[src/rtl/axi4_lite_pkg.sv]
// Shared types for the AXI4-Lite to SRAM bridge: response codes and FSM state encodings.
package axi4_lite_pkg;

  typedef enum logic [1:0] {
    OKAY   = 2'b00,
    EXOKAY = 2'b01,
    SLVERR = 2'b10,
    DECERR = 2'b11
  } resp_t;

  typedef enum logic [1:0] {
    WR_IDLE,
    WR_HAVE_AW,
    WR_HAVE_W,
    WR_RESP
  } wr_state_e;

  typedef enum logic [1:0] {
    RD_IDLE,
    RD_WAIT,
    RD_RESP
  } rd_state_e;

endpackage

[src/rtl/axi4_lite_mem_bridge_if.sv]
// AXI4-Lite slave channels plus the SRAM-side strobes of the bridge, bundled as one interface.
interface axi4_lite_mem_bridge_if #(
  parameter int AXI_ALEN = 32,
  parameter int DLEN     = 32,
  parameter int MEM_ALEN = 4
);
  localparam int SLEN = DLEN / 8;

  logic                axi_awvalid, axi_awready;
  logic [AXI_ALEN-1:0] axi_awaddr;
  logic                axi_wvalid, axi_wready;
  logic [DLEN-1:0]     axi_wdata;
  logic [SLEN-1:0]     axi_wstrb;
  logic                axi_bvalid, axi_bready;
  logic [1:0]          axi_bresp;
  logic                axi_arvalid, axi_arready;
  logic [AXI_ALEN-1:0] axi_araddr;
  logic                axi_rvalid, axi_rready;
  logic [DLEN-1:0]     axi_rdata;
  logic [1:0]          axi_rresp;
  logic                mem_wen;
  logic [MEM_ALEN-1:0] mem_waddr;
  logic [DLEN-1:0]     mem_wdata;
  logic [SLEN-1:0]     mem_wstrb;
  logic                mem_ren;
  logic [MEM_ALEN-1:0] mem_raddr;
  logic [DLEN-1:0]     mem_rdata;
  logic                mem_rvalid;

  // Bridge side: AXI slave, memory master.
  modport slave (
    input  axi_awvalid, axi_awaddr, axi_wvalid, axi_wdata, axi_wstrb, axi_bready,
           axi_arvalid, axi_araddr, axi_rready, mem_rdata, mem_rvalid,
    output axi_awready, axi_wready, axi_bvalid, axi_bresp, axi_arready,
           axi_rvalid, axi_rdata, axi_rresp,
           mem_wen, mem_waddr, mem_wdata, mem_wstrb, mem_ren, mem_raddr
  );

  // Environment side: AXI master and memory responder.
  modport master (
    output axi_awvalid, axi_awaddr, axi_wvalid, axi_wdata, axi_wstrb, axi_bready,
           axi_arvalid, axi_araddr, axi_rready, mem_rdata, mem_rvalid,
    input  axi_awready, axi_wready, axi_bvalid, axi_bresp, axi_arready,
           axi_rvalid, axi_rdata, axi_rresp,
           mem_wen, mem_waddr, mem_wdata, mem_wstrb, mem_ren, mem_raddr
  );

endinterface

[src/rtl/axi4_lite_mem_rd_ctrl.sv]
// Read path of the bridge: AR decode, one-cycle mem_ren, variable-latency wait with timeout, R response.
module axi4_lite_mem_rd_ctrl
  import axi4_lite_pkg::*;
#(
  parameter int                  AXI_ALEN   = 32,
  parameter int                  DLEN       = 32,
  parameter int                  SLEN       = DLEN / 8,
  parameter int                  MEM_ALEN   = 4,
  parameter logic [AXI_ALEN-1:0] BASE_ADDR  = 'h4000_0000,
  parameter int                  RD_TIMEOUT = 16
) (
  input  logic                clk,
  input  logic                rstn,
  input  logic                arvalid,
  output logic                arready,
  input  logic [AXI_ALEN-1:0] araddr,
  output logic                rvalid,
  input  logic                rready,
  output logic [DLEN-1:0]     rdata,
  output logic [1:0]          rresp,
  output logic                mem_ren,
  output logic [MEM_ALEN-1:0] mem_raddr,
  input  logic [DLEN-1:0]     mem_rdata,
  input  logic                mem_rvalid
);

  localparam int            ADDR_LSB = $clog2(SLEN);
  localparam int            HI       = ADDR_LSB + MEM_ALEN;
  localparam int            CW       = $clog2(RD_TIMEOUT + 1);
  localparam logic [CW-1:0] TO_LAST  = CW'(RD_TIMEOUT - 1);

  function automatic logic in_range(input logic [AXI_ALEN-1:0] a);
    return (a >> HI) == (BASE_ADDR >> HI);
  endfunction

  rd_state_e           state, state_nx;
  logic [CW-1:0]       cnt_q;
  logic [MEM_ALEN-1:0] raddr_q;
  logic                ren_q;
  logic [DLEN-1:0]     rdata_q;
  resp_t               rresp_q;
  logic                ar_hs, hit, timeout;

  assign hit     = in_range(araddr);
  assign ar_hs   = arvalid && (state == RD_IDLE);
  assign timeout = (cnt_q == TO_LAST);

  always_ff @(posedge clk or negedge rstn) begin
    if (!rstn) state <= RD_IDLE;
    else       state <= state_nx;
  end

  always_comb begin
    state_nx = state;
    arready  = 1'b0;
    case (state)
      RD_IDLE: begin
        arready = 1'b1;
        if (arvalid) state_nx = hit ? RD_WAIT : RD_RESP;
      end
      RD_WAIT: if (mem_rvalid || timeout) state_nx = RD_RESP;
      RD_RESP: if (rready) state_nx = RD_IDLE;
      default: state_nx = RD_IDLE;
    endcase
  end

  // Data capture: memory data wins over a timeout landing in the same cycle.
  always_ff @(posedge clk or negedge rstn) begin
    if (!rstn) begin
      cnt_q   <= '0;
      raddr_q <= '0;
      ren_q   <= 1'b0;
      rdata_q <= '0;
      rresp_q <= OKAY;
    end else begin
      ren_q <= ar_hs && hit;
      if (ar_hs) begin
        raddr_q <= araddr[ADDR_LSB +: MEM_ALEN];
        cnt_q   <= '0;
        if (!hit) begin
          rdata_q <= '0;
          rresp_q <= DECERR;
        end
      end else if (state == RD_WAIT) begin
        if (mem_rvalid) begin
          rdata_q <= mem_rdata;
          rresp_q <= OKAY;
        end else begin
          cnt_q <= cnt_q + 1'b1;
          if (timeout) begin
            rdata_q <= '0;
            rresp_q <= SLVERR;
          end
        end
      end
    end
  end

  assign rvalid    = (state == RD_RESP);
  assign rdata     = rdata_q;
  assign rresp     = rresp_q;
  assign mem_ren   = ren_q;
  assign mem_raddr = raddr_q;

endmodule

[src/rtl/axi4_lite_mem_bridge.sv]
// AXI4-Lite slave to SRAM bridge: write FSM with independent AW/W ordering here, read path in a sub-module.
module axi4_lite_mem_bridge
  import axi4_lite_pkg::*;
#(
  parameter int                  AXI_ALEN   = 32,
  parameter int                  DLEN       = 32,
  parameter int                  SLEN       = DLEN / 8,
  parameter int                  MEM_ALEN   = 4,
  parameter logic [AXI_ALEN-1:0] BASE_ADDR  = 'h4000_0000,
  parameter int                  RD_TIMEOUT = 16
) (
  input  logic                   clk,
  input  logic                   rstn,
  axi4_lite_mem_bridge_if.slave  bus
);

  localparam int ADDR_LSB = $clog2(SLEN);
  localparam int HI       = ADDR_LSB + MEM_ALEN;

  function automatic logic in_range(input logic [AXI_ALEN-1:0] a);
    return (a >> HI) == (BASE_ADDR >> HI);
  endfunction

  wr_state_e           state, state_nx;
  logic                awready, wready, go;
  logic                aw_hs, w_hs;
  logic [MEM_ALEN-1:0] waddr_q, waddr_nx;
  logic                hit_q, hit_nx;
  logic [DLEN-1:0]     wdata_q;
  logic [SLEN-1:0]     wstrb_q, wstrb_nx;
  logic                wen_q;
  resp_t               bresp_q;

  assign aw_hs    = bus.axi_awvalid && awready;
  assign w_hs     = bus.axi_wvalid && wready;
  assign waddr_nx = aw_hs ? bus.axi_awaddr[ADDR_LSB +: MEM_ALEN] : waddr_q;
  assign hit_nx   = aw_hs ? in_range(bus.axi_awaddr) : hit_q;
  assign wstrb_nx = w_hs ? bus.axi_wstrb : wstrb_q;

  always_ff @(posedge clk or negedge rstn) begin
    if (!rstn) state <= WR_IDLE;
    else       state <= state_nx;
  end

  // go marks the cycle in which the second of AW/W is accepted.
  always_comb begin
    state_nx = state;
    awready  = 1'b0;
    wready   = 1'b0;
    go       = 1'b0;
    case (state)
      WR_IDLE: begin
        awready = 1'b1;
        wready  = 1'b1;
        if (bus.axi_awvalid && bus.axi_wvalid) begin
          go       = 1'b1;
          state_nx = WR_RESP;
        end else if (bus.axi_awvalid) state_nx = WR_HAVE_AW;
        else if (bus.axi_wvalid)      state_nx = WR_HAVE_W;
      end
      WR_HAVE_AW: begin
        wready = 1'b1;
        if (bus.axi_wvalid) begin
          go       = 1'b1;
          state_nx = WR_RESP;
        end
      end
      WR_HAVE_W: begin
        awready = 1'b1;
        if (bus.axi_awvalid) begin
          go       = 1'b1;
          state_nx = WR_RESP;
        end
      end
      WR_RESP: if (bus.axi_bready) state_nx = WR_IDLE;
      default: state_nx = WR_IDLE;
    endcase
  end

  always_ff @(posedge clk or negedge rstn) begin
    if (!rstn) begin
      waddr_q <= '0;
      hit_q   <= 1'b0;
      wdata_q <= '0;
      wstrb_q <= '0;
      wen_q   <= 1'b0;
      bresp_q <= OKAY;
    end else begin
      waddr_q <= waddr_nx;
      hit_q   <= hit_nx;
      wstrb_q <= wstrb_nx;
      if (w_hs) wdata_q <= bus.axi_wdata;
      wen_q <= go && hit_nx && (|wstrb_nx);
      if (go)                                         bresp_q <= hit_nx ? OKAY : DECERR;
      else if (state == WR_RESP && bus.axi_bready)    bresp_q <= OKAY;
    end
  end

  assign bus.axi_awready = awready;
  assign bus.axi_wready  = wready;
  assign bus.axi_bvalid  = (state == WR_RESP);
  assign bus.axi_bresp   = bresp_q;
  assign bus.mem_wen     = wen_q;
  assign bus.mem_waddr   = waddr_q;
  assign bus.mem_wdata   = wdata_q;
  assign bus.mem_wstrb   = wstrb_q;

  axi4_lite_mem_rd_ctrl #(
    .AXI_ALEN  (AXI_ALEN),
    .DLEN      (DLEN),
    .SLEN      (SLEN),
    .MEM_ALEN  (MEM_ALEN),
    .BASE_ADDR (BASE_ADDR),
    .RD_TIMEOUT(RD_TIMEOUT)
  ) u_rd (
    .clk       (clk),
    .rstn      (rstn),
    .arvalid   (bus.axi_arvalid),
    .arready   (bus.axi_arready),
    .araddr    (bus.axi_araddr),
    .rvalid    (bus.axi_rvalid),
    .rready    (bus.axi_rready),
    .rdata     (bus.axi_rdata),
    .rresp     (bus.axi_rresp),
    .mem_ren   (bus.mem_ren),
    .mem_raddr (bus.mem_raddr),
    .mem_rdata (bus.mem_rdata),
    .mem_rvalid(bus.mem_rvalid)
  );

endmodule
[src/flat_wrapper.sv]
// flat-port wrapper written by rule: the top's interface ports become plain ports
module axi4_lite_mem_bridge_flat import axi4_lite_pkg::*;
#(
  parameter int                  AXI_ALEN   = 32,
  parameter int                  DLEN       = 32,
  parameter int                  SLEN       = DLEN / 8,
  parameter int                  MEM_ALEN   = 4,
  parameter logic [AXI_ALEN-1:0] BASE_ADDR  = 'h4000_0000,
  parameter int                  RD_TIMEOUT = 16
)
  (clk, rstn, bus_axi_awvalid, bus_axi_awaddr, bus_axi_wvalid, bus_axi_wdata, bus_axi_wstrb, bus_axi_bready, bus_axi_arvalid, bus_axi_araddr, bus_axi_rready, bus_mem_rdata, bus_mem_rvalid, bus_axi_awready, bus_axi_wready, bus_axi_bvalid, bus_axi_bresp, bus_axi_arready, bus_axi_rvalid, bus_axi_rdata, bus_axi_rresp, bus_mem_wen, bus_mem_waddr, bus_mem_wdata, bus_mem_wstrb, bus_mem_ren, bus_mem_raddr);
  axi4_lite_mem_bridge_if #(.AXI_ALEN(AXI_ALEN), .DLEN(DLEN), .MEM_ALEN(MEM_ALEN)) bus_i ();
  input  logic clk;
  input  logic rstn;
  input wire logic [$bits(bus_i.axi_awvalid)-1:0] bus_axi_awvalid;
  input wire logic [$bits(bus_i.axi_awaddr)-1:0] bus_axi_awaddr;
  input wire logic [$bits(bus_i.axi_wvalid)-1:0] bus_axi_wvalid;
  input wire logic [$bits(bus_i.axi_wdata)-1:0] bus_axi_wdata;
  input wire logic [$bits(bus_i.axi_wstrb)-1:0] bus_axi_wstrb;
  input wire logic [$bits(bus_i.axi_bready)-1:0] bus_axi_bready;
  input wire logic [$bits(bus_i.axi_arvalid)-1:0] bus_axi_arvalid;
  input wire logic [$bits(bus_i.axi_araddr)-1:0] bus_axi_araddr;
  input wire logic [$bits(bus_i.axi_rready)-1:0] bus_axi_rready;
  input wire logic [$bits(bus_i.mem_rdata)-1:0] bus_mem_rdata;
  input wire logic [$bits(bus_i.mem_rvalid)-1:0] bus_mem_rvalid;
  output wire logic [$bits(bus_i.axi_awready)-1:0] bus_axi_awready;
  output wire logic [$bits(bus_i.axi_wready)-1:0] bus_axi_wready;
  output wire logic [$bits(bus_i.axi_bvalid)-1:0] bus_axi_bvalid;
  output wire logic [$bits(bus_i.axi_bresp)-1:0] bus_axi_bresp;
  output wire logic [$bits(bus_i.axi_arready)-1:0] bus_axi_arready;
  output wire logic [$bits(bus_i.axi_rvalid)-1:0] bus_axi_rvalid;
  output wire logic [$bits(bus_i.axi_rdata)-1:0] bus_axi_rdata;
  output wire logic [$bits(bus_i.axi_rresp)-1:0] bus_axi_rresp;
  output wire logic [$bits(bus_i.mem_wen)-1:0] bus_mem_wen;
  output wire logic [$bits(bus_i.mem_waddr)-1:0] bus_mem_waddr;
  output wire logic [$bits(bus_i.mem_wdata)-1:0] bus_mem_wdata;
  output wire logic [$bits(bus_i.mem_wstrb)-1:0] bus_mem_wstrb;
  output wire logic [$bits(bus_i.mem_ren)-1:0] bus_mem_ren;
  output wire logic [$bits(bus_i.mem_raddr)-1:0] bus_mem_raddr;
  assign bus_i.axi_awvalid = bus_axi_awvalid;
  assign bus_i.axi_awaddr = bus_axi_awaddr;
  assign bus_i.axi_wvalid = bus_axi_wvalid;
  assign bus_i.axi_wdata = bus_axi_wdata;
  assign bus_i.axi_wstrb = bus_axi_wstrb;
  assign bus_i.axi_bready = bus_axi_bready;
  assign bus_i.axi_arvalid = bus_axi_arvalid;
  assign bus_i.axi_araddr = bus_axi_araddr;
  assign bus_i.axi_rready = bus_axi_rready;
  assign bus_i.mem_rdata = bus_mem_rdata;
  assign bus_i.mem_rvalid = bus_mem_rvalid;
  assign bus_axi_awready = bus_i.axi_awready;
  assign bus_axi_wready = bus_i.axi_wready;
  assign bus_axi_bvalid = bus_i.axi_bvalid;
  assign bus_axi_bresp = bus_i.axi_bresp;
  assign bus_axi_arready = bus_i.axi_arready;
  assign bus_axi_rvalid = bus_i.axi_rvalid;
  assign bus_axi_rdata = bus_i.axi_rdata;
  assign bus_axi_rresp = bus_i.axi_rresp;
  assign bus_mem_wen = bus_i.mem_wen;
  assign bus_mem_waddr = bus_i.mem_waddr;
  assign bus_mem_wdata = bus_i.mem_wdata;
  assign bus_mem_wstrb = bus_i.mem_wstrb;
  assign bus_mem_ren = bus_i.mem_ren;
  assign bus_mem_raddr = bus_i.mem_raddr;
  axi4_lite_mem_bridge #(.AXI_ALEN(AXI_ALEN), .DLEN(DLEN), .SLEN(SLEN), .MEM_ALEN(MEM_ALEN), .BASE_ADDR(BASE_ADDR), .RD_TIMEOUT(RD_TIMEOUT)) u_core (.clk(clk), .rstn(rstn), .bus(bus_i));
endmodule
[config.mk]
export PLATFORM = ihp-sg13g2
export DESIGN_NAME = axi4_lite_mem_bridge_flat
export DESIGN_NICKNAME = d
export VERILOG_FILES = /design/src/rtl/axi4_lite_pkg.sv /design/src/rtl/axi4_lite_mem_bridge_if.sv /design/src/rtl/axi4_lite_mem_rd_ctrl.sv /design/src/rtl/axi4_lite_mem_bridge.sv /design/src/flat_wrapper.sv
export SDC_FILE = /design/constraint.sdc
export NUM_CORES = 1
export LEC_CHECK = 0
export BUFFER_PORTS_ARGS = -buffer_cell sg13g2_buf_2
export CORE_MARGIN = 24
export CORE_UTILIZATION = 47
export CTS_BUF_LIST = sg13g2_buf_8
export CTS_CLUSTER_SIZE = 6
export DETAILED_ROUTE_END_ITERATION = 8
export GPL_ROUTABILITY_DRIVEN = 0
export PLACE_DENSITY = 0.88
export SLEW_MARGIN = 25
export SYNTH_ARGS = -nofsm -noshare
export SYNTH_HDL_FRONTEND = slang
export SYNTH_SLANG_ARGS = --single-unit
[constraint.sdc]
create_clock -name clk -period 1.9 [get_ports clk]
set_clock_uncertainty 0.15 [all_clocks]
set_input_delay 0.38 -clock clk [delete_from_list [all_inputs] [get_ports clk]]
set_output_delay 0.38 -clock clk [all_outputs]
set_load 0.005 [all_outputs]
[ihp-sg13g2_excerpts/config.mk]
# Some lines of ihp-sg13g2/config.mk
# The design's config.mk overrides what is set with ?=.
export DONT_USE_CELLS += \
sg13g2_lgcp_1 \
sg13g2_sighold \
sg13g2_slgcp_1 \
sg13g2_dfrbp_2
export CORE_MARGIN ?= 17.5
export PLACE_DENSITY ?= 0.65
export MIN_ROUTING_LAYER    ?= Metal2
export MAX_ROUTING_LAYER    ?= Metal5
[ihp-sg13g2_excerpts/tech.lef]
# Some lines of ihp-sg13g2/lef/sg13g2_tech.lef
LAYER Metal2
  TYPE ROUTING ;
  DIRECTION VERTICAL ;
  PITCH 0.48 ;
  WIDTH 0.20 ;
END Metal2
LAYER Metal3
  TYPE ROUTING ;
  DIRECTION HORIZONTAL ;
  PITCH 0.42 ;
  WIDTH 0.20 ;
END Metal3
LAYER Metal4
  TYPE ROUTING ;
  DIRECTION VERTICAL ;
  PITCH 0.48 ;
  WIDTH 0.20 ;
END Metal4
LAYER Metal5
  TYPE ROUTING ;
  DIRECTION HORIZONTAL ;
  PITCH 0.42 ;
  WIDTH 0.20 ;
END Metal5
# Some lines of ihp-sg13g2/lef/sg13g2_stdcell.lef
SITE CoreSite
  CLASS CORE ;
  SIZE 0.48 BY 3.78 ;
END CoreSite
[ihp-sg13g2_excerpts/setRC.tcl]
# Some lines of ihp-sg13g2/setRC.tcl
# Resistance in kohm and capacitance in pF, per um of wire. Final timing uses extracted values instead.
set_layer_rc -layer Metal2 -resistance 2.53519E-03 -capacitance 1.69121E-04
set_layer_rc -layer Metal3 -resistance 1.54329E-03 -capacitance 1.82832E-04
set_layer_rc -layer Metal4 -resistance 6.31424E-04 -capacitance 1.66454E-04
set_layer_rc -layer Metal5 -resistance 6.84051E-04 -capacitance 8.57431E-05
set_wire_rc -signal -resistance 2.07259E-03 -capacitance 1.73072E-04
set_wire_rc -clock -resistance 2.48603E-03 -capacitance 1.44812E-04
[ihp-sg13g2_excerpts/cells.lib]
/* An excerpt, not the whole library; the values are those that the flow read. Cells: for some kinds
   of gate, the type with the most instances after synthesis. Some cells of the worst setup path
   after layout are included. Delay tables are given for some arcs of that path, cut to the rows and
   columns near its slews and loads. Where several tables fit an arc's edges, the slowest sets its
   delay; tables that set no delay on this path are left out. Other cells, attributes and tables are
   omitted. */
/* ihp-sg13g2/lib/sg13g2_stdcell_typ_1p20V_25C.lib */
library (sg13g2_stdcell_typ_1p20V_25C) {
  delay_model : table_lookup;
  capacitive_load_unit (1,pf);
  leakage_power_unit : "1pW";
  time_unit : "1ns";
  voltage_unit : "1V";
  nom_temperature : 25;
  nom_voltage : 1.2;
  operating_conditions (sg13g2_stdcell_typ_1p20V_25C) {
    process : 1;
    temperature : 25;
    voltage : 1.2;
  }
  lu_table_template (TIMING_DELAY_7x7ds1) {
    variable_1 : input_net_transition;
    variable_2 : total_output_net_capacitance;
  }
  cell (sg13g2_a21o_1) {
    area : 12.7008;
    cell_leakage_power : 158.296;
    pin (X) {
      direction : "output";
      function : "((A1*A2)+B1)";
      timing () {
        related_pin : "B1";
        timing_sense : positive_unate;
        timing_type : combinational;
        when : "(A1 * !A2)";
        cell_rise (TIMING_DELAY_7x7ds1) {
          index_1 ("0.0186, 0.0966, 0.174");
          index_2 ("0.001, 0.0234, 0.039");
          values ( \
            "0.0528939, 0.119182, 0.162454", \
            "0.0869486, 0.154797, 0.198204", \
            "0.1082, 0.178382, 0.221807" \
          );
        }
      }
    }
    pin (A1) {
      direction : "input";
      capacitance : 0.00271758;
    }
    pin (A2) {
      direction : "input";
      capacitance : 0.00280734;
    }
    pin (B1) {
      direction : "input";
      capacitance : 0.00263163;
    }
  }
  cell (sg13g2_and2_1) {
    area : 9.072;
    cell_leakage_power : 137.61;
    pin (X) {
      direction : "output";
      function : "(A*B)";
    }
    pin (A) {
      direction : "input";
      capacitance : 0.00254256;
    }
    pin (B) {
      direction : "input";
      capacitance : 0.00253612;
    }
  }
  cell (sg13g2_buf_2) {
    area : 9.072;
    pin (X) {
      direction : "output";
      function : "A";
      timing () {
        related_pin : "A";
        timing_sense : positive_unate;
        timing_type : combinational;
        cell_fall (TIMING_DELAY_7x7ds1) {
          index_1 ("0.0186, 0.0966");
          index_2 ("0.001, 0.0468, 0.078");
          values ( \
            "0.0610477, 0.122568, 0.157706", \
            "0.0973287, 0.160149, 0.195372" \
          );
        }
      }
    }
    pin (A) {
      direction : "input";
      capacitance : 0.00261926;
    }
  }
  cell (sg13g2_dfrbpq_1) {
    area : 48.9888;
    cell_leakage_power : 510.516;
    pin (Q) {
      direction : "output";
      function : "IQ";
      timing () {
        related_pin : "CLK";
        timing_sense : non_unate;
        timing_type : rising_edge;
        cell_rise (TIMING_DELAY_7x7ds1) {
          index_1 ("0.0186, 0.0966");
          index_2 ("0.0234, 0.039");
          values ( \
            "0.221556, 0.264872", \
            "0.259702, 0.303134" \
          );
        }
      }
    }
    pin (CLK) {
      direction : "input";
      capacitance : 0.00276968;
    }
    pin (D) {
      direction : "input";
      capacitance : 0.00141962;
    }
    pin (RESET_B) {
      direction : "input";
      capacitance : 0.00508666;
    }
    ff (IQ,IQN) {
      clear : "RESET_B'";
      clocked_on : "CLK";
      next_state : "D";
    }
  }
  cell (sg13g2_mux2_1) {
    area : 18.144;
    cell_leakage_power : 246.339;
    pin (X) {
      direction : "output";
      function : "(!S*A0)+(S*A1)";
    }
    pin (A0) {
      direction : "input";
      capacitance : 0.00278055;
    }
    pin (A1) {
      direction : "input";
      capacitance : 0.00288461;
    }
    pin (S) {
      direction : "input";
      capacitance : 0.00505031;
    }
  }
  cell (sg13g2_nor2_1) {
    area : 7.2576;
    cell_leakage_power : 82.9235;
    pin (Y) {
      direction : "output";
      function : "!(A+B)";
    }
    pin (A) {
      direction : "input";
      capacitance : 0.00304068;
    }
    pin (B) {
      direction : "input";
      capacitance : 0.00291906;
    }
  }
  cell (sg13g2_nor2b_1) {
    area : 9.072;
    pin (Y) {
      direction : "output";
      function : "!(A+!B_N)";
      timing () {
        related_pin : "B_N";
        timing_sense : positive_unate;
        timing_type : combinational;
        cell_rise (TIMING_DELAY_7x7ds1) {
          index_1 ("0.0186, 0.0966, 0.174");
          index_2 ("0.001, 0.0234, 0.039");
          values ( \
            "0.0718906, 0.203199, 0.292994", \
            "0.105429, 0.236985, 0.327056", \
            "0.126989, 0.258726, 0.348764" \
          );
        }
      }
    }
    pin (A) {
      direction : "input";
      capacitance : 0.00292348;
    }
    pin (B_N) {
      direction : "input";
      capacitance : 0.00226593;
    }
  }
}
* Word level (Yosys, flattened, before mapping)
Index checks and enable logic that the tools add are counted.
** Storage, ports and cells
- Bits in registers :: 92
- Latch bits :: 0
- Memory bits (writable) :: 0
- Bits in read-only memories :: 0
- Input bits :: 140
- Memories kept :: 0
** Cells by class
- $add $sub $neg :: 1
- Multiply operators :: 0
- Div/mod/pow operators :: 0
- $lt $le $gt $ge :: 0
- Equality and inequality tests :: 17
- Shifts and indexed selects :: 0
- Multiplexer cells :: 37
- Bitwise operators :: 0
- Reductions and logical operators :: 21
** Operators with widths (count)
- 2-to-1 mux 32 bit :: 5
- equality test 26 x 25 -> 1 bit, second input constant :: 2
- 2-to-1 mux 2 bit :: 18
- 2-to-1 mux 5 bit :: 3
- != test 2 bit, second input constant :: 7
- logical AND 1 bit :: 8
- one-hot mux 2 bit (4 select lines) :: 1
- 2-to-1 mux 1 bit :: 7
- equality test 2 bit, second input constant :: 3
- one-hot mux 2 bit (3 select lines) :: 1
- AND reduction 3 bit :: 2
- adder 5 x 1 -> 5 bit, second input constant :: 1
- equality test 5 x 4 -> 1 bit, second input constant :: 1
- equality test 2 x 1 -> 1 bit, second input constant :: 2
- zero test 2 bit :: 2
- 2-to-1 mux 4 bit :: 1
- != test 4 x 3 -> 1 bit, second input constant :: 1
- AND reduction 4 bit :: 1
- nonzero test 2 bit :: 2
- OR reduction 2 bit :: 2
- OR reduction 4 bit :: 1
- one-hot mux 1 bit (3 select lines) :: 1
- nonzero test 3 bit :: 1
- != test 2 x 1 -> 1 bit, second input constant :: 1
- other kinds (2) :: 2

* Logic depth before layout (Yosys ltp)
- Depth in word-level cells :: 7
- Depth in mapped cells :: 7
- Depth with buffers taken out :: 5

* Modules after synthesis
Synthesis repeated with hierarchy kept, for this count alone.
** Second synthesis, totals
- Cell total of the unflattened synthesis :: 296
- Area, all modules :: 7005.3 µm²
** Modules (own cells, without submodules)
- axi4_lite_mem_rd_ctrl :: instances 1, cells each 173, area an instance 3654.1 µm²
- axi4_lite_mem_bridge :: instances 1, cells each 123, area an instance 3351.2 µm²

* Least setup slack after synthesis
No wires, ideal clock.
- Path kind :: in2reg
- Start point :: in bus_axi_araddr[29]
- End point :: reg u_core.u_rd.rdata_q[22] (netlist: u_core.u_rd.rdata[22])
- Setup time :: 117 ps
- Data arrival time :: 1219 ps
- Slack :: 415 ps
- Stages on the path :: 6
- Buffers on the path :: 1
- Cell sequence :: nor4_2 -> and3_1 -> nand4_1 -> a21oi_2 -> buf_8 -> a21o_1
** On the way
- Longest elaborated chain between the ends :: 3
** RTL lines
- start, declared :: RTL line flat_wrapper.sv:22 : input wire logic [$bits(bus_i.axi_araddr)-1:0] bus_axi_araddr;
- equality test 26 x 25 -> 1 bit :: RTL line axi4_lite_mem_rd_ctrl.sv:33 : return (a >> HI) == (BASE_ADDR >> HI);
- != test 2 bit (no line)
- AND reduction 3 bit (no line)
- end signal, assigned :: RTL line axi4_lite_mem_rd_ctrl.sv:86 : rdata_q <= mem_rdata;
- end, declared :: RTL line axi4_lite_mem_rd_ctrl.sv:40 : logic [DLEN-1:0] rdata_q;
Every way passes these cells.
A chain may end at the register's enable or synchronous reset.

* Worst setup path in the final report
- Start point :: reg u_core.u_rd.state[0]
- End point :: reg u_core.u_rd.rdata_q[4] (netlist: u_core.u_rd.rdata[4])
** On the way
- Longest elaborated chain between the ends :: 4
- Elaborated cells on any way between the ends :: 8
** RTL lines
- start, declared :: RTL line axi4_lite_mem_rd_ctrl.sv:36 : rd_state_e state, state_nx;
- start signal, assigned :: RTL line axi4_lite_mem_rd_ctrl.sv:50 : else state <= state_nx;
- zero test 2 bit :: RTL line axi4_lite_mem_rd_ctrl.sv:45 : assign ar_hs = arvalid && (state == RD_IDLE);
- logical AND 1 bit :: RTL line axi4_lite_mem_rd_ctrl.sv:45
- != test 2 bit (no line), or another cell as far along
- AND reduction 3 bit (no line)
Several ways; a longest one is shown, not always the timed one.

* Use of the excerpt's cells after synthesis
** Instances and area
- dfrbpq_1 :: count 91, area 4458.0 µm²
- mux2_1 :: count 46, area 834.6 µm²
- a21o_1 :: count 34, area 431.8 µm²
- and2_1 :: count 34, area 308.4 µm²
- nor2_1 :: count 16, area 116.1 µm²
- nor2b_1 :: count 5, area 45.4 µm²
- buf_2 :: count 1, area 9.1 µm²
- other types (20) :: count 70, area 716.6 µm²
- total :: count 297, area 6920.0 µm²

* Cell delays on the worst setup path of the routed design
Extracted parasitics: loads include the wires, and delays are computed at the effective capacitance, not at the whole load.
** Start of the path
- Path kind :: reg2reg
- Clock arrival at the launching flip-flop :: 0.2187 ns
** Arcs
- dfrbpq_1 :: timing arc CLK->Q, edges rise->rise, wire delay to the input 0.0000 ns, input transition 0.0287 ns, fanout 6, load 0.0235 pF, cell delay 0.2266 ns, output arrival 0.4453 ns
- nor2b_1 :: timing arc B_N->Y, edges rise->rise, wire delay to the input 0.0004 ns, input transition 0.1016 ns, fanout 5, load 0.0210 pF, cell delay 0.2244 ns, output arrival 0.6701 ns
- and2_1 :: timing arc B->X, edges rise->rise, wire delay to the input 0.0001 ns, input transition 0.1898 ns, fanout 8, load 0.0410 pF, cell delay 0.2459 ns, output arrival 0.9160 ns
- a21o_1 :: timing arc B1->X, edges rise->rise, wire delay to the input 0.0002 ns, input transition 0.1732 ns, fanout 3, load 0.0174 pF, cell delay 0.1593 ns, output arrival 1.0756 ns
- a21oi_2 :: timing arc B1->Y, edges rise->fall, wire delay to the input 0.0002 ns, input transition 0.0840 ns, fanout 2, load 0.0068 pF, cell delay 0.0459 ns, output arrival 1.1217 ns
- buf_2 :: timing arc A->X, edges fall->fall, wire delay to the input 0.0000 ns, input transition 0.0500 ns, fanout 8, load 0.0366 pF, cell delay 0.1231 ns, output arrival 1.2449 ns
- buf_2 :: timing arc A->X, edges fall->fall, wire delay to the input 0.0012 ns, input transition 0.0687 ns, fanout 8, load 0.0372 pF, cell delay 0.1334 ns, output arrival 1.3794 ns
- a21o_1 :: timing arc A2->X, edges fall->fall, wire delay to the input 0.0004 ns, input transition 0.0696 ns, fanout 1, load 0.0034 pF, cell delay 0.1278 ns, output arrival 1.5076 ns
** At the end point
- Data arrival time :: 1.5077 ns
- Required time :: 1.8551 ns
- Slack :: 0.3474 ns

==> parameters.txt <==
Parameter                              Value

Detailed routing
  DRC marker count from the first detailed-route iteration ... about 180
  Sum of routed wire length over all layers ... approximately 18000 um
  Count of vias placed by the detailed router ... between 3k and 4k
  Post-detailed-route DRC marker count ... 0
  Wirelength per Cell ... around 32 um
  1st-pass router iterations ... 4
  DR vias/cell ... ~5.6
  Post-route antenna net violation count ... 0

Cells and area
  Util after Layout ... roughly 67%
  Number of diodes added for antenna fixing ... 0
  Synthesis-to-layout area growth ... 37.55%
  Fill cell instance count of the final layout ... between 600 and 700
  Post-route cell area ... approximately 9500 um2
  Proportion of layout cells with a drive suffix above 1 ... between 40 and 50%
  Nets ... about 700
  Layout Cells excl Fill ... approximately 570

Synth
  Average cell area after synthesis ... ~23 um2
  Net Count, Synth ... roughly 440
  Register bit total from synthesis ... 91
  Post-synthesis cell type count ... 27
  Total of warnings raised by yosys ... 1
  Synthesized instance count ... a little under 300
  Cell Area, Synth ... between 6000 and 7000 um2
  Share of the synthesized area in the top cell type ... 64.42%
  Cell type with the highest aggregate area in the netlist ... dfrbpq_1
  Share of the yosys chip area belonging to registers ... roughly 64%
  Synth area leaders ... dfrbpq_1, mux2_1, a21o_1

Floorplan
  Io pins ... around 230
  Number of placement rows ... 31
  Floorplan die width ... about 170 um
  Well-tap cell count ... 0
  Starting utilization of the core area ... between 40% and 50%
  Die height ... roughly 170 um
  Die area ... about 29000 um2
  Floorplan core area ... around 14000 um2

STA
  Final total negative setup slack ... 0 ps
  Number of max-fanout violations in the final report ... 1
  Max Freq ... around 0.64 GHz
  Post-layout minimum cycle time ... roughly 1600 ps
  Remaining max-slew budget at the tightest pin ... 90.61%
  Worst-Margin Slew ... 235.4 ps
  RSZ-0062 raised after global routing ... false
  Worst hold slack ... approximately 150 ps
  Period Utilization, post-route ... 81.72%
  Final setup vio count ... 0
  Final hold vios ... 0
  Final Max Tran Viols ... 0

Global route
  Maximum number of pins on one net before global-route repair ... 17
  GR Util All Layers ... about 8.5%
  GR Layer Usage Metal4 ... less than 1%
  Top Usage Layer GRT ... Metal2
  Overflow left after global routing ... 0
  Initial antenna violation count ... 0
  Via count of the first global-routing pass ... roughly 3.5k
  Global routing usage on Metal3 ... between 10% and 20%
  First-pass GRT wire length ... 26570 um
  Global Route Metal2 Usage ... about a quarter

Placed design
  Cell Area, Placed ... around 9100 um2
  Sum of net half-perimeters after detailed placement ... 15840 um
  Number of buffer cells added on primary ports ... approximately 220
  Instance count after placement with tap cells included ... ~540

Job
  Max Cap Viol ... 0

Outcome
  Status ... finished with violations
  Failing checks ... fanout limit

Worst setup path
  Startpoint of the worst-slack reg-to-reg timing path ... u_core.u_rd.state[0]
  Master of the slowest instance on the critical path ... and2_1
  Required time worst endpoint ... 1860 ps
  Cell chain of the critical path ... nor2b_1, and2_1, a21o_1, a21oi_2, buf_2, buf_2, a21o_1
  Type of element launching the critical path ... flop
  Slack of the worst reg-to-reg path ... about 350 ps
  Highest cell delay on the worst timing path ... ~250 ps
  Kind of capture point of the worst setup path ... flop
  Number of cells on the worst reg-to-reg path ... 7
  Family with the most delay on the worst path ... simple AND/OR/NAND/NOR gates
  Worst Path Class, Setup ... flop to flop
  WP data arrival ... between 1500 and 2000 ps
  Number of buffers and inverters on the critical path ... 2
  Worst-path fanout max ... 8
  Worst setup path start ... u_core.u_rd.state[0]
  Endpoint of the most critical register-to-register path ... u_core.u_rd.rdata[4]

Clock tree
  Post_cts resized ... 0
  Number of clock sinks seen by CTS ... 91
  Root buffer cell ... buf_8
  Number of H-tree levels ... 4
  TritonCTS clock tree ... done
  Cts bufs inserted ... 17
  Number of buffers on the longest clock path ... 2
  Clock input transition at the sequential cells of the worst setup and hold paths ... about 30 ps
  Postcts setup bufs ... 0
  Worst-skew pair later-pin latency ... 220 ps
  Hold Buf Count CTS ... 0

Min path
  Hold WC Path Type ... primary input to flop
  Hold path depth ... 2
  Startpoint of the tightest hold check path ... bus_axi_bready
  Min-Delay Endpoint ... u_core.state[1]

Power and ir drop
  Power density of the placed cells ... between 500 and 600 nW/um2
  VDD IR max ... ~5.3 mV
  Leakage power ... ~360 nW
==> registers in the layout, summed over array words and instances (netlist names) <==
signal / count
u_core.u_rd.rresp: 2
u_core.u_rd.rdata: 32
u_core.bus.axi_bresp: 1
u_core.u_rd.cnt_q: 5
u_core.u_rd.mem_raddr: 4
u_core.state: 2
u_core.u_rd.state: 2
u_core.bus.mem_wen: 1
u_core.hit_q: 1
u_core.bus.mem_wstrb: 4
u_core.u_rd.mem_ren: 1
u_core.bus.mem_waddr: 4
u_core.bus.mem_wdata: 32
==> where the power goes <==
group	total, mW	internal, mW	switching, mW
combinational	1.04	0.626	0.414
sequential	3.38	3.21	0.171
clock	1.13	0.659	0.467
==> layout by cell type, fill, tap and decap left out, types with 4 or more instances in the layout <==
| cell type | netlist | layout |
|---|---|---|
| a21o_1 | 34 | 34 |
| a21oi_1 | 4 | 4 |
| and2_1 | 34 | 34 |
| buf_1 | 8 | 31 |
| buf_2 | 1 | 227 |
| buf_8 | 3 | 18 |
| dfrbpq_1 | 91 | 91 |
| inv_1 | 10 | 15 |
| mux2_1 | 46 | 46 |
| nand2_1 | 7 | 7 |
| nor2_1 | 16 | 16 |
| nor2b_1 | 5 | 5 |
| nor3_1 | 4 | 4 |
| nor4_1 | 9 | 9 |
| o21ai_1 | 4 | 4 |
==> kinds of logic after synthesis <==
| family | share of synthesized area (%) |
|---|---|
| flops | 64.42 |
| simple gates | 12.30 |
| mux | 12.06 |
| compound gates | 7.812 |
| buf+inv | 2.779 |
| xor+xnor | 0.6293 |
==> per-stage QoR <==
stage | power, mW | setup slack [ps]
2_1_floorplan | 3.797 | 414.6
3_3_place_gp | 4.403 | 204.6
3_5_place_dp | 4.464 | 169.9
4_1_cts | 5.604 | 321.9
5_1_grt | 5.782 | 183.1
6_report | 5.551 | 347.4
==> synth_stat cells <==
master and number:
xnor2_1 1, dfrbpq_1 91, or2_1 1, nor2_1 16
and3_1 1, xor2_1 2, o21ai_1 4, inv_1 10
nand3_1 2, buf_8 3, nand4_1 3, a21oi_1 4
and2_1 34, mux2_1 46, nor4_2 3, nand2b_1 3
nand2_1 7, buf_2 1, a21oi_2 1, or4_1 1
a22oi_1 2, buf_1 8, nor3_2 1, nor4_1 9
nor3_1 4, nor2b_1 5, a21o_1 34
==> routing by layer <==
metal	vias to the layer above	wire, um
Metal1	1637	-
Metal2	1452	10780
Metal3	63	7054
Metal4	0	557
Metal5	-	0
==> cell type report <==
class                      count  area (um2)  area share, %
clock buffer                  17       401.0          4.213
clock inverter                 5       27.22         0.2859
inverter                      10       54.43         0.5719
multi-input combinational    184        2270          23.85
sequential                    91        4458          46.84
timing repair buffer         259        2308          24.25
==> how the worst max path moves through the flow <==
stage                             to  slack, ps  cells past startpoint
4_1_cts         u_core.u_rd.rdata[3]        320                      7
3_3_place_gp    u_core.u_rd.rdata[3]        200                      8
3_5_place_dp    u_core.u_rd.rdata[8]        170                      8
5_1_grt         u_core.u_rd.rdata[4]        180                      7
6_report        u_core.u_rd.rdata[4]        350                      7
2_1_floorplan  u_core.u_rd.rdata[22]        410                      6
Power figures use the tool's default switching activity.
